Note: the PDK is modified. The flow below ran on IHP SG13G2 with a modified .lib file, in which the cells' delays, pin capacitances and power were randomly rescaled. The results are therefore not those of the original IHP SG13G2. The other PDK files (.lef, .gds, wire RC) are unchanged.

--- config.mk ---
export PLATFORM = ihp-sg13g2
export DESIGN_NAME = pc_unit
export DESIGN_NICKNAME = d
export VERILOG_FILES = /design/src/rtl/pc_unit.sv
export SDC_FILE = /design/constraint.sdc
export NUM_CORES = 1
export LEC_CHECK = 0
export BUFFER_PORTS_ARGS = -buffer_cell sg13g2_buf_2
export CAP_MARGIN = 0
export CELL_PAD_IN_SITES_DETAIL_PLACEMENT = 1
export CELL_PAD_IN_SITES_GLOBAL_PLACEMENT = 2
export CORE_AREA = 20 20 247 250
export CTS_CLUSTER_SIZE = 6
export DETAILED_ROUTE_END_ITERATION = 10
export DIE_AREA = 0 0 267 270
export GPL_TIMING_DRIVEN = 0
export LIB_FILES = /design/modified/sg13g2_stdcell_typ_1p20V_25C.lib
export PLACE_DENSITY_LB_ADDON = 0.3
export SKIP_CTS_REPAIR_TIMING = 1
export SLEW_MARGIN = 10
export SYNTH_ARGS = -nofsm -noshare
export SYNTH_HDL_FRONTEND = slang
export SYNTH_SLANG_ARGS = --single-unit
--- constraint.sdc ---
create_clock -name Clk -period 5.6 [get_ports Clk]
set_input_delay 0.28 -clock Clk [delete_from_list [all_inputs] [get_ports Clk]]
set_output_delay 0.28 -clock Clk [all_outputs]
set_load 0.05 [all_outputs]
--- src/rtl/pc_unit.sv ---
`default_nettype none
// +--------------------------------------------------------------------------+
// | pc_unit : program counter with relative/absolute jumps, traps, and a     |
// |           circular return-address stack; misaligned targets never commit |
// | Rev 1.0                                                                  |
// +--------------------------------------------------------------------------+
module pc_unit #(
   parameter int              XLEN       = 32,
   parameter logic [XLEN-1:0] RESET_VEC  = '0,
   parameter logic [XLEN-1:0] TRAP_VEC   = XLEN'('h100),
   parameter int              STEP       = 4,
   parameter int              ALIGN_BITS = 2,
   parameter int              RAS_DEPTH  = 4
) (
   input  logic            Clk,
   input  logic            Reset,
   input  logic [2:0]      pc_ctl,
   input  logic [XLEN-1:0] offset_in,
   input  logic [XLEN-1:0] target_in,
   output logic [XLEN-1:0] addr_out,
   output logic [XLEN-1:0] link_out,
   output logic            misaligned,
   output logic [XLEN-1:0] bad_addr,
   output logic            ras_empty,
   output logic            ras_full,
   output logic            ras_overflow,
   output logic            ras_underflow
);

   localparam int PW = (RAS_DEPTH > 1) ? $clog2(RAS_DEPTH) : 1;
   localparam int CW = $clog2(RAS_DEPTH + 1);
   localparam logic [XLEN-1:0] c_ALIGN_MASK = {XLEN{1'b1}} >> (XLEN - ALIGN_BITS);

   localparam logic [2:0] c_CMD_HOLD = 3'd0;
   localparam logic [2:0] c_CMD_STEP = 3'd1;
   localparam logic [2:0] c_CMD_REL  = 3'd2;
   localparam logic [2:0] c_CMD_ABS  = 3'd3;
   localparam logic [2:0] c_CMD_CALL = 3'd4;
   localparam logic [2:0] c_CMD_RET  = 3'd5;
   localparam logic [2:0] c_CMD_TRAP = 3'd6;

   logic [XLEN-1:0] r_pc;
   logic [XLEN-1:0] r_ras [RAS_DEPTH];
   logic [PW-1:0]   r_wp;
   logic [CW-1:0]   r_cnt;
   logic            r_mis;
   logic [XLEN-1:0] r_bad;
   logic            r_ovf;
   logic            r_unf;

   logic [XLEN-1:0] w_link;
   logic [XLEN-1:0] w_nxt;
   logic [XLEN-1:0] w_top;
   logic            w_chk;
   logic            w_mis;
   logic            w_empty;
   logic            w_full;
   logic            w_push;
   logic            w_pop;
   logic            w_unf;

   assign w_link  = r_pc + XLEN'(STEP);
   assign w_empty = (r_cnt == '0);
   assign w_full  = (r_cnt == CW'(RAS_DEPTH));
   // r_wp is the next free slot, so the newest entry sits just below it
   assign w_top   = r_ras[r_wp - PW'(1)];

   always_comb begin
      w_nxt = r_pc;
      w_chk = 1'b0;
      case (pc_ctl)
         c_CMD_STEP: w_nxt = w_link;
         c_CMD_REL:  begin w_nxt = r_pc + offset_in; w_chk = 1'b1; end
         c_CMD_ABS:  begin w_nxt = target_in;        w_chk = 1'b1; end
         c_CMD_CALL: begin w_nxt = r_pc + offset_in; w_chk = 1'b1; end
         c_CMD_RET:  begin w_nxt = w_empty ? TRAP_VEC : w_top; w_chk = 1'b1; end
         c_CMD_TRAP: w_nxt = TRAP_VEC;
         default:    w_nxt = r_pc;
      endcase
   end

   assign w_mis  = w_chk && ((w_nxt & c_ALIGN_MASK) != '0);
   assign w_push = (pc_ctl == c_CMD_CALL) && !w_mis;
   assign w_pop  = (pc_ctl == c_CMD_RET) && !w_mis && !w_empty;
   assign w_unf  = (pc_ctl == c_CMD_RET) && !w_mis && w_empty;

   always_ff @(posedge Clk or posedge Reset) begin
      if (Reset) begin
         r_pc  <= RESET_VEC;
         r_wp  <= '0;
         r_cnt <= '0;
         r_mis <= 1'b0;
         r_bad <= '0;
         r_ovf <= 1'b0;
         r_unf <= 1'b0;
         for (int i = 0; i < RAS_DEPTH; i++) r_ras[i] <= '0;
      end else begin
         r_mis <= w_mis;
         r_ovf <= w_push && w_full;
         r_unf <= w_unf;
         if (w_mis) r_bad <= w_nxt;
         else       r_pc  <= w_nxt;
         // A push while full overwrites the oldest slot, which is the one r_wp points at
         if (w_push) begin
            r_ras[r_wp] <= w_link;
            r_wp        <= r_wp + PW'(1);
            if (!w_full) r_cnt <= r_cnt + CW'(1);
         end else if (w_pop) begin
            r_wp  <= r_wp - PW'(1);
            r_cnt <= r_cnt - CW'(1);
         end
      end
   end

   assign addr_out      = r_pc;
   assign link_out      = w_link;
   assign misaligned    = r_mis;
   assign bad_addr      = r_bad;
   assign ras_empty     = w_empty;
   assign ras_full      = w_full;
   assign ras_overflow  = r_ovf;
   assign ras_underflow = r_unf;

endmodule
`default_nettype wire
--- ihp-sg13g2_excerpts/config.mk ---
# Some lines of ihp-sg13g2/config.mk
# The design's config.mk overrides what is set with ?=.
export DONT_USE_CELLS += \
sg13g2_lgcp_1 \
sg13g2_sighold \
sg13g2_slgcp_1 \
sg13g2_dfrbp_2
export CORE_MARGIN ?= 17.5
export PLACE_DENSITY ?= 0.65
export MIN_ROUTING_LAYER    ?= Metal2
export MAX_ROUTING_LAYER    ?= Metal5
--- ihp-sg13g2_excerpts/tech.lef ---
# Some lines of ihp-sg13g2/lef/sg13g2_tech.lef
LAYER Metal1
  TYPE ROUTING ;
  DIRECTION HORIZONTAL ;
  PITCH 0.42 ;
  WIDTH 0.16 ;
END Metal1
LAYER Metal2
  TYPE ROUTING ;
  DIRECTION VERTICAL ;
  PITCH 0.48 ;
  WIDTH 0.20 ;
END Metal2
LAYER Metal3
  TYPE ROUTING ;
  DIRECTION HORIZONTAL ;
  PITCH 0.42 ;
  WIDTH 0.20 ;
END Metal3
LAYER Metal4
  TYPE ROUTING ;
  DIRECTION VERTICAL ;
  PITCH 0.48 ;
  WIDTH 0.20 ;
END Metal4
LAYER Metal5
  TYPE ROUTING ;
  DIRECTION HORIZONTAL ;
  PITCH 0.42 ;
  WIDTH 0.20 ;
END Metal5
# Some lines of ihp-sg13g2/lef/sg13g2_stdcell.lef
SITE CoreSite
  CLASS CORE ;
  SIZE 0.48 BY 3.78 ;
END CoreSite
--- ihp-sg13g2_excerpts/setRC.tcl ---
# Some lines of ihp-sg13g2/setRC.tcl
# kohm/um and pF/um, for estimates until the routed wires are extracted.
set_layer_rc -layer Metal2 -resistance 2.53519E-03 -capacitance 1.69121E-04
set_layer_rc -layer Metal3 -resistance 1.54329E-03 -capacitance 1.82832E-04
set_layer_rc -layer Metal4 -resistance 6.31424E-04 -capacitance 1.66454E-04
set_layer_rc -layer Metal5 -resistance 6.84051E-04 -capacitance 8.57431E-05
set_wire_rc -signal -resistance 2.07259E-03 -capacitance 1.73072E-04
set_wire_rc -clock -resistance 2.48603E-03 -capacitance 1.44812E-04
--- ihp-sg13g2_excerpts/modified/cells.lib ---
/* modified .lib: these are not the original PDK's values */
/* An excerpt, not the whole library; the values are the modified ones that the flow read. It holds,
   for a selection of cell families, the type with the most instances after synthesis. It also
   covers part of the worst setup path after layout. Some of that path's arcs have their delay
   table, with only the index points near the path's slews and loads. Further tables are examples,
   with their first few index points only. Everything else is left out. */
/* /design/modified/sg13g2_stdcell_typ_1p20V_25C.lib (modified) */
library (sg13g2_stdcell_typ_1p20V_25C) {
  delay_model : table_lookup;
  capacitive_load_unit (1,pf);
  leakage_power_unit : "1pW";
  time_unit : "1ns";
  voltage_unit : "1V";
  input_threshold_pct_fall : 50;
  input_threshold_pct_rise : 50;
  nom_voltage : 1.2;
  output_threshold_pct_fall : 50;
  output_threshold_pct_rise : 50;
  slew_lower_threshold_pct_fall : 20;
  slew_lower_threshold_pct_rise : 20;
  slew_upper_threshold_pct_fall : 80;
  slew_upper_threshold_pct_rise : 80;
  power_lut_template (POWER_7x7ds1) {
    variable_1 : input_transition_time;
    variable_2 : total_output_net_capacitance;
  }
  lu_table_template (TIMING_DELAY_7x7ds1) {
    variable_1 : input_net_transition;
    variable_2 : total_output_net_capacitance;
  }
  power_lut_template (passive_POWER_7x1ds1) {
    variable_1 : input_transition_time;
  }
  cell (sg13g2_a21oi_1) {
    area : 9.072;
    cell_leakage_power : 149.965;
    pin (Y) {
      direction : "output";
      function : "!((A1*A2)+B1)";
      max_capacitance : 0.3;
      timing () {
        related_pin : "A1";
        timing_sense : negative_unate;
        timing_type : combinational;
        cell_rise (TIMING_DELAY_7x7ds1) {
          index_1 ("0.0186, 0.0966, 0.174");
          index_2 ("0.001, 0.0234");
          values ( \
            "0.0262697, 0.100074", \
            "0.0406828, 0.118251", \
            "0.0485725, 0.133533" \
          );
        }
      }
      internal_power () {
        related_pin : "B1";
        rise_power (POWER_7x7ds1) {
          index_1 ("0.0186, 0.0966");
          index_2 ("0.001, 0.0234");
          values ( \
            "0.00330717, 0.00396702", \
            "0.00321951, 0.00360002" \
          );
        }
      }
    }
    pin (A1) {
      direction : "input";
      capacitance : 0.00210974;
    }
    pin (A2) {
      direction : "input";
      capacitance : 0.00213464;
    }
    pin (B1) {
      direction : "input";
      capacitance : 0.0020148;
    }
  }
  cell (sg13g2_and2_1) {
    area : 9.072;
    cell_leakage_power : 188.526;
    pin (X) {
      direction : "output";
      function : "(A*B)";
      max_capacitance : 0.3;
    }
    pin (A) {
      direction : "input";
      capacitance : 0.00244086;
    }
    pin (B) {
      direction : "input";
      capacitance : 0.00243468;
    }
  }
  cell (sg13g2_and4_1) {
    area : 14.5152;
    pin (X) {
      direction : "output";
      function : "(A*B*C*D)";
      max_capacitance : 0.3;
      timing () {
        related_pin : "B";
        timing_sense : positive_unate;
        timing_type : combinational;
        cell_rise (TIMING_DELAY_7x7ds1) {
          index_1 ("0.0186, 0.0966");
          index_2 ("0.001, 0.0234");
          values ( \
            "0.0969631, 0.160206", \
            "0.119355, 0.182814" \
          );
        }
      }
    }
    pin (A) {
      direction : "input";
      capacitance : 0.00227498;
    }
    pin (B) {
      direction : "input";
      capacitance : 0.00239596;
    }
    pin (C) {
      direction : "input";
      capacitance : 0.00239154;
    }
    pin (D) {
      direction : "input";
      capacitance : 0.00239918;
    }
  }
  cell (sg13g2_buf_1) {
    area : 7.2576;
    cell_leakage_power : 131.277;
    pin (X) {
      direction : "output";
      function : "A";
      max_capacitance : 0.3;
    }
    pin (A) {
      direction : "input";
      capacitance : 0.00228602;
    }
  }
  cell (sg13g2_buf_2) {
    area : 9.072;
    pin (X) {
      direction : "output";
      function : "A";
      max_capacitance : 0.6;
      timing () {
        related_pin : "A";
        timing_sense : positive_unate;
        timing_type : combinational;
        cell_fall (TIMING_DELAY_7x7ds1) {
          index_1 ("0.0186, 0.0966");
          index_2 ("0.0468, 0.078");
          values ( \
            "0.0747665, 0.0962007", \
            "0.0976909, 0.119177" \
          );
        }
      }
    }
    pin (A) {
      direction : "input";
      capacitance : 0.00264545;
    }
  }
  cell (sg13g2_dfrbpq_1) {
    area : 48.9888;
    cell_leakage_power : 730.038;
    pin (Q) {
      direction : "output";
      function : "IQ";
      max_capacitance : 0.3;
      timing () {
        related_pin : "CLK";
        timing_sense : non_unate;
        timing_type : rising_edge;
        cell_rise (TIMING_DELAY_7x7ds1) {
          index_1 ("0.0186, 0.0966");
          index_2 ("0.001, 0.0234");
          values ( \
            "0.107855, 0.152874", \
            "0.133779, 0.179194" \
          );
        }
      }
    }
    pin (CLK) {
      direction : "input";
      capacitance : 0.00191108;
      internal_power () {
        rise_power (passive_POWER_7x1ds1) {
          index_1 ("0.0186, 0.0966");
          values ( \
            "0.0151341, 0.0146049" \
          );
        }
      }
    }
    pin (D) {
      direction : "input";
      capacitance : 0.000979538;
    }
    pin (RESET_B) {
      direction : "input";
      capacitance : 0.0035098;
    }
    ff (IQ,IQN) {
      clear : "RESET_B'";
      clocked_on : "CLK";
      next_state : "D";
    }
  }
  cell (sg13g2_inv_1) {
    area : 5.4432;
    cell_leakage_power : 62.3732;
    pin (Y) {
      direction : "output";
      function : "!(A)";
      max_capacitance : 0.3;
      timing () {
        related_pin : "A";
        timing_sense : negative_unate;
        timing_type : combinational;
        cell_fall (TIMING_DELAY_7x7ds1) {
          index_1 ("0.0966, 0.174");
          index_2 ("0.001, 0.0234, 0.039");
          values ( \
            "0.0369063, 0.109601, 0.144598", \
            "0.0468783, 0.141262, 0.18244" \
          );
        }
      }
    }
    pin (A) {
      direction : "input";
      capacitance : 0.0025807;
    }
  }
  cell (sg13g2_mux2_1) {
    area : 18.144;
    cell_leakage_power : 438.483;
    pin (X) {
      direction : "output";
      function : "(!S*A0)+(S*A1)";
      max_capacitance : 0.3;
      timing () {
        related_pin : "A0";
        timing_sense : positive_unate;
        timing_type : combinational;
        cell_rise (TIMING_DELAY_7x7ds1) {
          index_1 ("0.0186, 0.0966");
          index_2 ("0.001, 0.0234, 0.039");
          values ( \
            "0.0536561, 0.101618, 0.131766", \
            "0.0777754, 0.125964, 0.156177" \
          );
        }
      }
    }
    pin (A0) {
      direction : "input";
      capacitance : 0.00216883;
    }
    pin (A1) {
      direction : "input";
      capacitance : 0.00225;
    }
    pin (S) {
      direction : "input";
      capacitance : 0.00393924;
    }
  }
  cell (sg13g2_nand2_1) {
    area : 7.2576;
    cell_leakage_power : 78.8082;
    pin (Y) {
      direction : "output";
      function : "!(A*B)";
      max_capacitance : 0.3;
    }
    pin (A) {
      direction : "input";
      capacitance : 0.0023376;
    }
    pin (B) {
      direction : "input";
      capacitance : 0.00241228;
    }
  }
  cell (sg13g2_nand3_1) {
    area : 9.072;
    pin (Y) {
      direction : "output";
      function : "!(A*B*C)";
      max_capacitance : 0.3;
      timing () {
        related_pin : "C";
        timing_sense : negative_unate;
        timing_type : combinational;
        cell_fall (TIMING_DELAY_7x7ds1) {
          index_1 ("0.0186, 0.0966");
          index_2 ("0.001, 0.0234");
          values ( \
            "0.0400058, 0.134759", \
            "0.058025, 0.156634" \
          );
        }
      }
    }
    pin (A) {
      direction : "input";
      capacitance : 0.00233261;
    }
    pin (B) {
      direction : "input";
      capacitance : 0.00243769;
    }
    pin (C) {
      direction : "input";
      capacitance : 0.00241313;
    }
  }
  cell (sg13g2_nor2_1) {
    area : 7.2576;
    cell_leakage_power : 96.1913;
    pin (Y) {
      direction : "output";
      function : "!(A+B)";
      max_capacitance : 0.3;
      timing () {
        related_pin : "A";
        timing_sense : negative_unate;
        timing_type : combinational;
        cell_rise (TIMING_DELAY_7x7ds1) {
          index_1 ("0.0186, 0.0966, 0.174");
          index_2 ("0.001, 0.0234, 0.039");
          values ( \
            "0.0356557, 0.146979, 0.223292", \
            "0.055769, 0.173434, 0.250003", \
            "0.0666978, 0.196517, 0.274062" \
          );
        }
      }
      internal_power () {
        related_pin : "B";
        rise_power (POWER_7x7ds1) {
          index_1 ("0.0186, 0.0966");
          index_2 ("0.001, 0.0234, 0.039");
          values ( \
            "0.00214703, 0.00254861, 0.00255102", \
            "0.00206685, 0.00230515, 0.00233929" \
          );
        }
      }
    }
    pin (A) {
      direction : "input";
      capacitance : 0.00218929;
    }
    pin (B) {
      direction : "input";
      capacitance : 0.00210172;
    }
  }
  cell (sg13g2_o21ai_1) {
    area : 9.072;
    cell_leakage_power : 151.968;
    pin (Y) {
      direction : "output";
      function : "!((A1+A2)*B1)";
      max_capacitance : 0.3;
      timing () {
        related_pin : "A1";
        timing_sense : negative_unate;
        timing_type : combinational;
        cell_rise (TIMING_DELAY_7x7ds1) {
          index_1 ("0.0186, 0.0966, 0.174");
          index_2 ("0.001, 0.0234, 0.039");
          values ( \
            "0.0574837, 0.192319, 0.284646", \
            "0.0819995, 0.220188, 0.312758", \
            "0.0979402, 0.244038, 0.336947" \
          );
        }
      }
    }
    pin (A1) {
      direction : "input";
      capacitance : 0.00259609;
    }
    pin (A2) {
      direction : "input";
      capacitance : 0.00257226;
    }
    pin (B1) {
      direction : "input";
      capacitance : 0.00247142;
    }
  }
  cell (sg13g2_or2_1) {
    area : 9.072;
    cell_leakage_power : 142.47;
    pin (X) {
      direction : "output";
      function : "(A+B)";
      max_capacitance : 0.3;
      timing () {
        related_pin : "A";
        timing_sense : positive_unate;
        timing_type : combinational;
        cell_rise (TIMING_DELAY_7x7ds1) {
          index_1 ("0.0186, 0.0966");
          index_2 ("0.001, 0.0234");
          values ( \
            "0.0315654, 0.068511", \
            "0.052377, 0.0896157" \
          );
        }
      }
    }
    pin (A) {
      direction : "input";
      capacitance : 0.00195031;
    }
    pin (B) {
      direction : "input";
      capacitance : 0.00181472;
    }
  }
  cell (sg13g2_xnor2_1) {
    area : 14.5152;
    cell_leakage_power : 241.511;
    pin (Y) {
      direction : "output";
      function : "!(A^B)";
      max_capacitance : 0.3;
    }
    pin (A) {
      direction : "input";
      capacitance : 0.00410391;
    }
    pin (B) {
      direction : "input";
      capacitance : 0.00371447;
    }
  }
  cell (sg13g2_xor2_1) {
    area : 14.5152;
    pin (X) {
      direction : "output";
      function : "(A^B)";
      max_capacitance : 0.3;
      timing () {
        related_pin : "B";
        timing_sense : non_unate;
        timing_type : combinational;
        cell_rise (TIMING_DELAY_7x7ds1) {
          index_1 ("0.0186, 0.0966");
          index_2 ("0.0234, 0.039");
          values ( \
            "0.0915585, 0.136649", \
            "0.107649, 0.152963" \
          );
        }
      }
    }
    pin (A) {
      direction : "input";
      capacitance : 0.00419405;
    }
    pin (B) {
      direction : "input";
      capacitance : 0.003749;
    }
  }
}
Results with the modified .lib:
# Word level (Yosys, flattened, before mapping)
# Cells that the tools add are included.
dict set report totals {
  regBits 200
  out_inout_bits 101
  romBits 0
  latchBits 0
  memories 0
  ramBits 0
  in_bits 69
  wordCells 59
}
dict set report op_classes {
  n_shift 0
  order_cmp 3
  n_mux 14
  mul 0
  bitwise_logic 2
  eq_ne 8
  n_div 0
  add_sub_neg 6
  n_reduce_logical 15
}
# cell count
set op_table {}
lappend op_table {{$pmux W32 S5} 1}
lappend op_table {{$bwmux W128} 1}
lappend op_table {{$mux W32} 4}
lappend op_table {{$bmux W32 S2} 1}
lappend op_table {{$demux W32 S2} 1}
lappend op_table {{$add A32 B3 Y32 const B} 1}
lappend op_table {{$add A32 B32 Y32} 1}
lappend op_table {{$reduce_bool A32 Y1} 1}
lappend op_table {{$eq A3 B3 Y1 const B} 4}
lappend op_table {{$mux W3} 3}
lappend op_table {{$logic_and A1 B1 Y1} 7}
lappend op_table {{$eq A3 B2 Y1 const B} 2}
lappend op_table {{$ge A3 B3 Y1 const B} 2}
lappend op_table {{$not A2 Y3} 2}
lappend op_table {{$mux W2} 2}
lappend op_table {{$reduce_or A4 Y1} 1}
lappend op_table {{$add A3 B1 Y3 const B} 1}
lappend op_table {{$eq A3 B1 Y1 const B} 1}
lappend op_table {{$logic_not A3 Y1} 1}
lappend op_table {{$lt A3 B1 Y1 const B} 1}
lappend op_table {{$sub A3 B1 Y3 const B} 1}
lappend op_table {{$add A2 B1 Y2 const B} 1}
lappend op_table {{$logic_not A1 Y1} 2}
lappend op_table {{$ne A2 B2 Y1 const B} 1}
lappend op_table {{5 further kinds} 5}

# Depth between registers and ports, before layout
dict set report depth {
  depth_word 14
  mapped_depth 16
  ltp_nobuf 11
}

# Least setup slack after synthesis
# No wires, ideal clock.
dict set report synth_path {
  path_kind {reg-to-output}
  start {reg r_pc[5] (netlist: addr_out[5])}
  end {out link_out[31]}
  arrival_time_ns 1.334
  t_required_ns 5.320
  path_buffers 4
  stages_incl_launch_ff 13
  setup_slack_ns 3.986
  path_cell_list {dfrbpq_1 > buf_16 > and4_2 > and4_1 > buf_4 > and4_1 > buf_4 > and3_2 > and3_1 > buf_2 > nand4_1 > xnor2_1 > inv_1}
}
dict set report synth_via {
  elab_chain_len 1
}
# element line_no
set synth_lines {}
lappend synth_lines {{start: declaration} 42} ;# logic [XLEN-1:0] r_pc;
lappend synth_lines {{start signal: assignment} 102} ;# else r_pc <= w_nxt;
lappend synth_lines {{$add A32 B3 Y32} 62} ;# assign w_link = r_pc + XLEN'(STEP);
lappend synth_lines {{end: declaration} 21} ;# output logic [XLEN-1:0] link_out,
# Every way passes these cells.

# Worst setup path after layout
dict set report layout_path {
  start {reg r_pc[5] (netlist: addr_out[5])}
  end {out link_out[30]}
}
# The elaborated chain is that of the path after synthesis.

# Use of the excerpt's cells after synthesis
# lib_cell count area_um2
set synth_cell_usage {}
lappend synth_cell_usage {dfrbpq_1 200 9797.8}
lappend synth_cell_usage {nor2_1 150 1088.6}
lappend synth_cell_usage {a21oi_1 138 1251.9}
lappend synth_cell_usage {o21ai_1 109 988.8}
lappend synth_cell_usage {nand2_1 96 696.7}
lappend synth_cell_usage {inv_1 86 468.1}
lappend synth_cell_usage {buf_1 66 479.0}
lappend synth_cell_usage {xnor2_1 60 870.9}
lappend synth_cell_usage {mux2_1 52 943.5}
lappend synth_cell_usage {buf_2 34 308.4}
lappend synth_cell_usage {xor2_1 30 435.5}
lappend synth_cell_usage {and2_1 25 226.8}
lappend synth_cell_usage {nand3_1 20 181.4}
lappend synth_cell_usage {or2_1 6 54.4}
lappend synth_cell_usage {and4_1 3 43.5}
lappend synth_cell_usage {{types not in the excerpt (23)} 210 3473.1}
lappend synth_cell_usage {total 1285 21308.6}

# Cell delays on the worst setup path of the routed design
# Extracted parasitics: loads include the wires, and delays are computed at the effective capacitance, not at the whole load.
dict set report layout_launch {
  path_kind {reg-to-output}
  launch_clock_arrival_ns 0.2100
}
# lib_cell arc edges input_wire_delay_ns in_slew_ns output_load_pF cell_delay_ns t_out_ns
set layout_arcs {}
lappend layout_arcs {dfrbpq_1 {CLK to Q} {rise to rise} 0.0000 0.0164 0.0224 0.1500 0.3599}
lappend layout_arcs {buf_16 {A to X} {rise to rise} 0.0003 0.0676 0.0090 0.0495 0.4097}
lappend layout_arcs {buf_1 {A to X} {rise to rise} 0.0000 0.0114 0.0444 0.1035 0.5133}
lappend layout_arcs {and4_2 {D to X} {rise to rise} 0.0012 0.1135 0.0130 0.1728 0.6873}
lappend layout_arcs {and4_1 {C to X} {rise to rise} 0.0002 0.0457 0.0081 0.1307 0.8181}
lappend layout_arcs {buf_4 {A to X} {rise to rise} 0.0001 0.0432 0.0284 0.0647 0.8830}
lappend layout_arcs {and4_1 {B to X} {rise to rise} 0.0006 0.0271 0.0103 0.1256 1.0092}
lappend layout_arcs {buf_4 {A to X} {rise to rise} 0.0002 0.0494 0.0277 0.0663 1.0758}
lappend layout_arcs {and3_2 {B to X} {rise to rise} 0.0010 0.0269 0.0147 0.1148 1.1915}
lappend layout_arcs {and3_1 {C to X} {rise to rise} 0.0001 0.0415 0.0045 0.0937 1.2853}
lappend layout_arcs {buf_2 {A to X} {rise to rise} 0.0001 0.0297 0.0190 0.0542 1.3396}
lappend layout_arcs {nand3_1 {C to Y} {rise to fall} 0.0003 0.0298 0.0114 0.0868 1.4267}
lappend layout_arcs {xor2_1 {B to X} {fall to rise} 0.0002 0.0882 0.0362 0.1422 1.5691}
lappend layout_arcs {inv_1 {A to Y} {rise to fall} 0.0010 0.1594 0.0154 0.1026 1.6727}
lappend layout_arcs {buf_2 {A to X} {fall to fall} 0.0003 0.0778 0.0532 0.0961 1.7691}
dict set report layout_capture {
  arrival_time_ns 1.7698
  t_required_ns 5.3200
  setup_slack_ns 3.5502
}

Results with the modified .lib:
==> results.md <==
- The setup TNS after final layout is 0 ns.
- The class of the worst hold path is reg -> reg.
- The number of global-route vias before repair came to 11600.
- The most frequently used flop master after synthesis is dfrbpq_1.
- The core outline area is 51400 µm².
- The H-tree depth is 5.
- The synthesized netlist contains 38 unique library cells.
- The well-tap cell count is 0.
- The tree is rooted in a buf_8.
- The share of the Yosys chip area taken by registers is 46.0%.
- Setup violations remaining at the end of the flow were counted as 0.
- The required time of the critical path is 5.32 ns.
- The finished layout holds 1619 standard cells, fillers aside.
- The starting density of the core is 41.5%.
- The ratio of final minimum period to clock period is 36.6%.
- The worst stage delay on the critical path is 0.17 ns.
- Timing would allow up to 488 MHz.
- Along the worst path, the maximum fanout reaches 8.
- The number of max-fanout violations in the final report is 1.
- The total power of the final layout is 0.00833 W.
- The synthesized area divided by synthesized cell count is 16.6 µm².
- The routed design uses 2440 µm of Metal4 wire.
- The synthesized cell area is 21300 µm².
- The number of sinks handled by clock tree synthesis is 200.
- The flow ran to the end, but the final reports show violations.
- The wire length of the first global-routing pass is 93600 µm.
- At the end of the flow, the number of nets in the layout was 1682.
- For this design the static power due to leakage is 1580 nW.
- The minimum setup slack among reg-to-reg paths is 3.73 ns.
- At the worst endpoint, the arrival time is 1.77 ns.
- The area growth from synthesis to layout is 18.2%.
- The initial antenna violation count is 0.
- The post-route Metal2 wirelength is 32800 µm.
- The detailed-route wire length per cell is 40.0 µm.
- Ranked by total cell area, the synthesized netlist is headed by dfrbpq_1 46%, a21oi_1 5.9%, mux4_1 5.7%.
- The register bit total from synthesis is 200.
- The post-synth net total is 1354.
- Counting every instance in the synthesized netlist gives 1285.
- The remaining routing DRC violations is 0.
- The clock edge transition at the registers on the reported setup and hold paths is 0.02 ns.
- The height of the chip is 270 µm.
- The pin count of the biggest net entering global routing is 17.
- Setup repair after global routing left no endpoint under its margin.
- The total count of max-transition violations in the final report is 0.
- The path with the worst hold slack has its endpoint at r_ras[13]$_DFFE_PP0P_.
- In this run the count of I/O pins placed on the die edge is 170.
- The number of endpoints with negative hold slack in the final report is 0.
- The first-pass iteration count of the detailed router is 5.
- The tool flagged a number of max-cap violations equal to 0.
- The number of rows in the core area is 60.
- The number of fillers in the final layout is 3468.
- The actual slew at the worst max-slew pin is 0.278 ns.
- The share of synthesized area in the top cell type comes to 46.0%.
- The start point of the worst hold path is r_ras[13]$_DFFE_PP0P_.
- The worst register-to-register path has a depth of 16.
- The final reports fail on fanout limit.
- The Metal3 routing resource usage after global routing is 18.8%.
- The critical path class is reg -> out.
- Counting tap cells, the placed design contains a total of 1562 instances.
- Global routing consumed, on the Metal2 layer, 28.1% of the routing resources.
- The signal on the critical path passes through buf_16 > buf_1 > and4_2 > and4_1 > buf_4 > and4_1 > buf_4 > and3_2 > and3_1 > buf_2 > nand3_1 > xor2_1 > inv_1 > buf_2.
- The parity-gate share of the synthesized area counting xor and xnor cells is 6.13%.
- The total routing usage reported by global routing is 11.6%.
- The worst clock skew is 0.00934 ns.
- The maximum VDD drop is 3650 µV.
- The combinational family with the most area after synthesis is compound AO/OA/AOI/OAI gates.
- The worst setup path is launched from a flip-flop.
- In this run, CTS created clock tree buffers numbering 49.
- The basic-gate share of the synthesized area counting and, or, nand and nor cells is 14.6%.
- The worst pin sits at a relative slew slack of 88.9%.
- For this block, the initial DRC count from the detailed router was 704.
- The multiplexer share of the synthesized area is 10.1%.
- The final antenna-violating net count is 0.
- Grouping stages by cell kind, the critical path spends the most delay in simple AND/OR/NAND/NOR gates.
- The full die area is 72100 µm².
- The top cell type by total area after synthesis is dfrbpq_1.
- From left edge to right edge, the die measures 267 µm.
- The routed wire length is 64800 µm.
- Dividing the detail-routed via count by the number of cells gives 6.81.
- The number of antenna diodes is 0.
- The number of gates on the worst path with buffers counted is 14.
- The power density over cell area is 331 nW/µm².
- The yosys synthesis warning count is 1.
- Detailed routing inserted a total of 11000 vias.
- The overall overflow remaining after global route is 0.
- In the detailed route, the total length drawn on Metal3 is 29500 µm.
- The clock tree from TritonCTS is done.
- The worst hold path stage count is 2.
- Counting along the longest clock path gives a buffer depth of 3.
- The clock period minus worst slack is 2.05 ns.
- The cell with the biggest individual delay on the critical path is and4_2.
- In the global route stage, Metal4 resource usage came out at 0.644%.
- The number of buffers and inverters on the critical path is 7.
- In this run the most used layer during global routing was Metal2.
- In this run the critical register-to-register path is launched from r_wp[0]$_DFFE_PP0P_.
- In the final layout, the share of cells above drive strength 1 is 17.0%.
- The element type at the critical path end is an output pin.
- Summing the areas of all compound-gate instances in the mapped netlist gives 15.9% of the synthesized area.
- Input and output buffers added on the ports amount to 165.
- The routability congestion estimate from global placement is 0.551.
- The reg-to-reg critical path endpoint is r_ras[118]$_DFFE_PP0P_.
- The insertion delay to the later sink of the worst-skew pair is 0.22 ns.
- The HPWL reported at the end of detailed placement is 52100 µm.
## cell type report
cell class	instances	area (µm²)	area share (%)
sequential	200	9800	38.9
buffer	113	1080	4.30
clock buffer	57	1560	6.20
timing repair buffer	277	2310	9.17
inverter	87	475	1.89
multi-input combinational	885	9950	39.5
## worst reg2reg max path, delay by kind of cell (launching register included)
family,cells,stage delay [ns]
AOI/OAI and AO/OA,2,0.16
buffers and inverters,8,0.85
and+or+nand+nor,5,0.40
muxes,1,0.22
DFF,1,0.14
## cells by family (layout without fill, tap and decap cells)
family / after synthesis / in the layout
flops: 200 / 200
buf+inv: 200 / 534
mux: 84 / 84
compound gates: 337 / 337
xor+xnor: 90 / 90
simple gates: 374 / 374
## metrics by stage
stage / util, % / worst slack (ns) / hold slack, ns / area (µm²)
after floorplan: - / 3.10 / 0.171 / 21300
after global placement: 44.4 / 1.78 / 0.181 / 22800
after detailed placement: 46.0 / 3.61 / 0.182 / 23600
after CTS: 49.0 / 3.53 / 0.189 / 25200
after global routing: 49.0 / 3.42 / 0.197 / 25200
final: 49.0 / 3.55 / 0.187 / 25200
## cell usage in the layout (no fill, tap or decap), types with 2 or more instances in the layout
master,instances
nor2_1,150
a22oi_1,40
nand2_2,4
buf_2,199
buf_16,18
xor2_1,30
nor3_2,4
mux4_1,32
nand4_1,13
nand2b_1,10
or2_1,6
and3_1,5
buf_4,6
nand2_1,96
a21o_1,11
a221oi_1,39
a21oi_1,138
and2_1,25
nor3_1,20
buf_1,186
nor4_1,4
nand3_1,20
buf_8,38
inv_1,86
and4_1,3
xnor2_1,60
nor2b_1,3
dfrbpq_1,200
or4_1,3
o21ai_1,109
nor2_2,2
mux2_1,52
nand3b_1,2
## synth_stat cells (6+ instances only)
cell and n:
dfrbpq_1 200, nor2_1 150, a21oi_1 138, o21ai_1 109, nand2_1 96, inv_1 86
buf_1 66, xnor2_1 60, mux2_1 52, a22oi_1 40, a221oi_1 39, buf_2 34
mux4_1 32, xor2_1 30, and2_1 25, nand3_1 20, nor3_1 20, nand4_1 13
a21o_1 11, nand2b_1 10, buf_4 6, or2_1 6
## per-layer routing
metal   vias up  part of all wire (%)
Metal5        -                 0.037
Metal4        9                   3.8
Metal3      259                    46
Metal2     5467                    51
Metal1     5297                     -
## worst max-delay path by stage
stage / slack [ns] / end / from
floorplan: 3.10 / addr_out[0]$_DFFE_PP0N_ / Reset
global placement: 1.78 / addr_out[28]$_DFFE_PP0N_ / Reset
detailed placement: 3.61 / bad_addr[22]$_DFFE_PP0P_ / pc_ctl[0]
CTS: 3.53 / link_out[30] / addr_out[5]$_DFFE_PP0N_
global route: 3.42 / link_out[30] / addr_out[5]$_DFFE_PP0N_
finish: 3.55 / link_out[30] / addr_out[5]$_DFFE_PP0N_
## sequential cells by signal (all words and copies together) (netlist names)
name	flops
r_ras	128
addr_out	32
bad_addr	32
r_cnt	3
r_wp	2
misaligned	1
ras_overflow	1
ras_underflow	1
## where the power goes
part           switching (W)  internal, W  total, W
logic                0.00167      0.00120   0.00287
registers           0.000222      0.00387   0.00409
clock network       0.000431     0.000939   0.00137
Note: power is estimated with default switching activity, not from simulation.
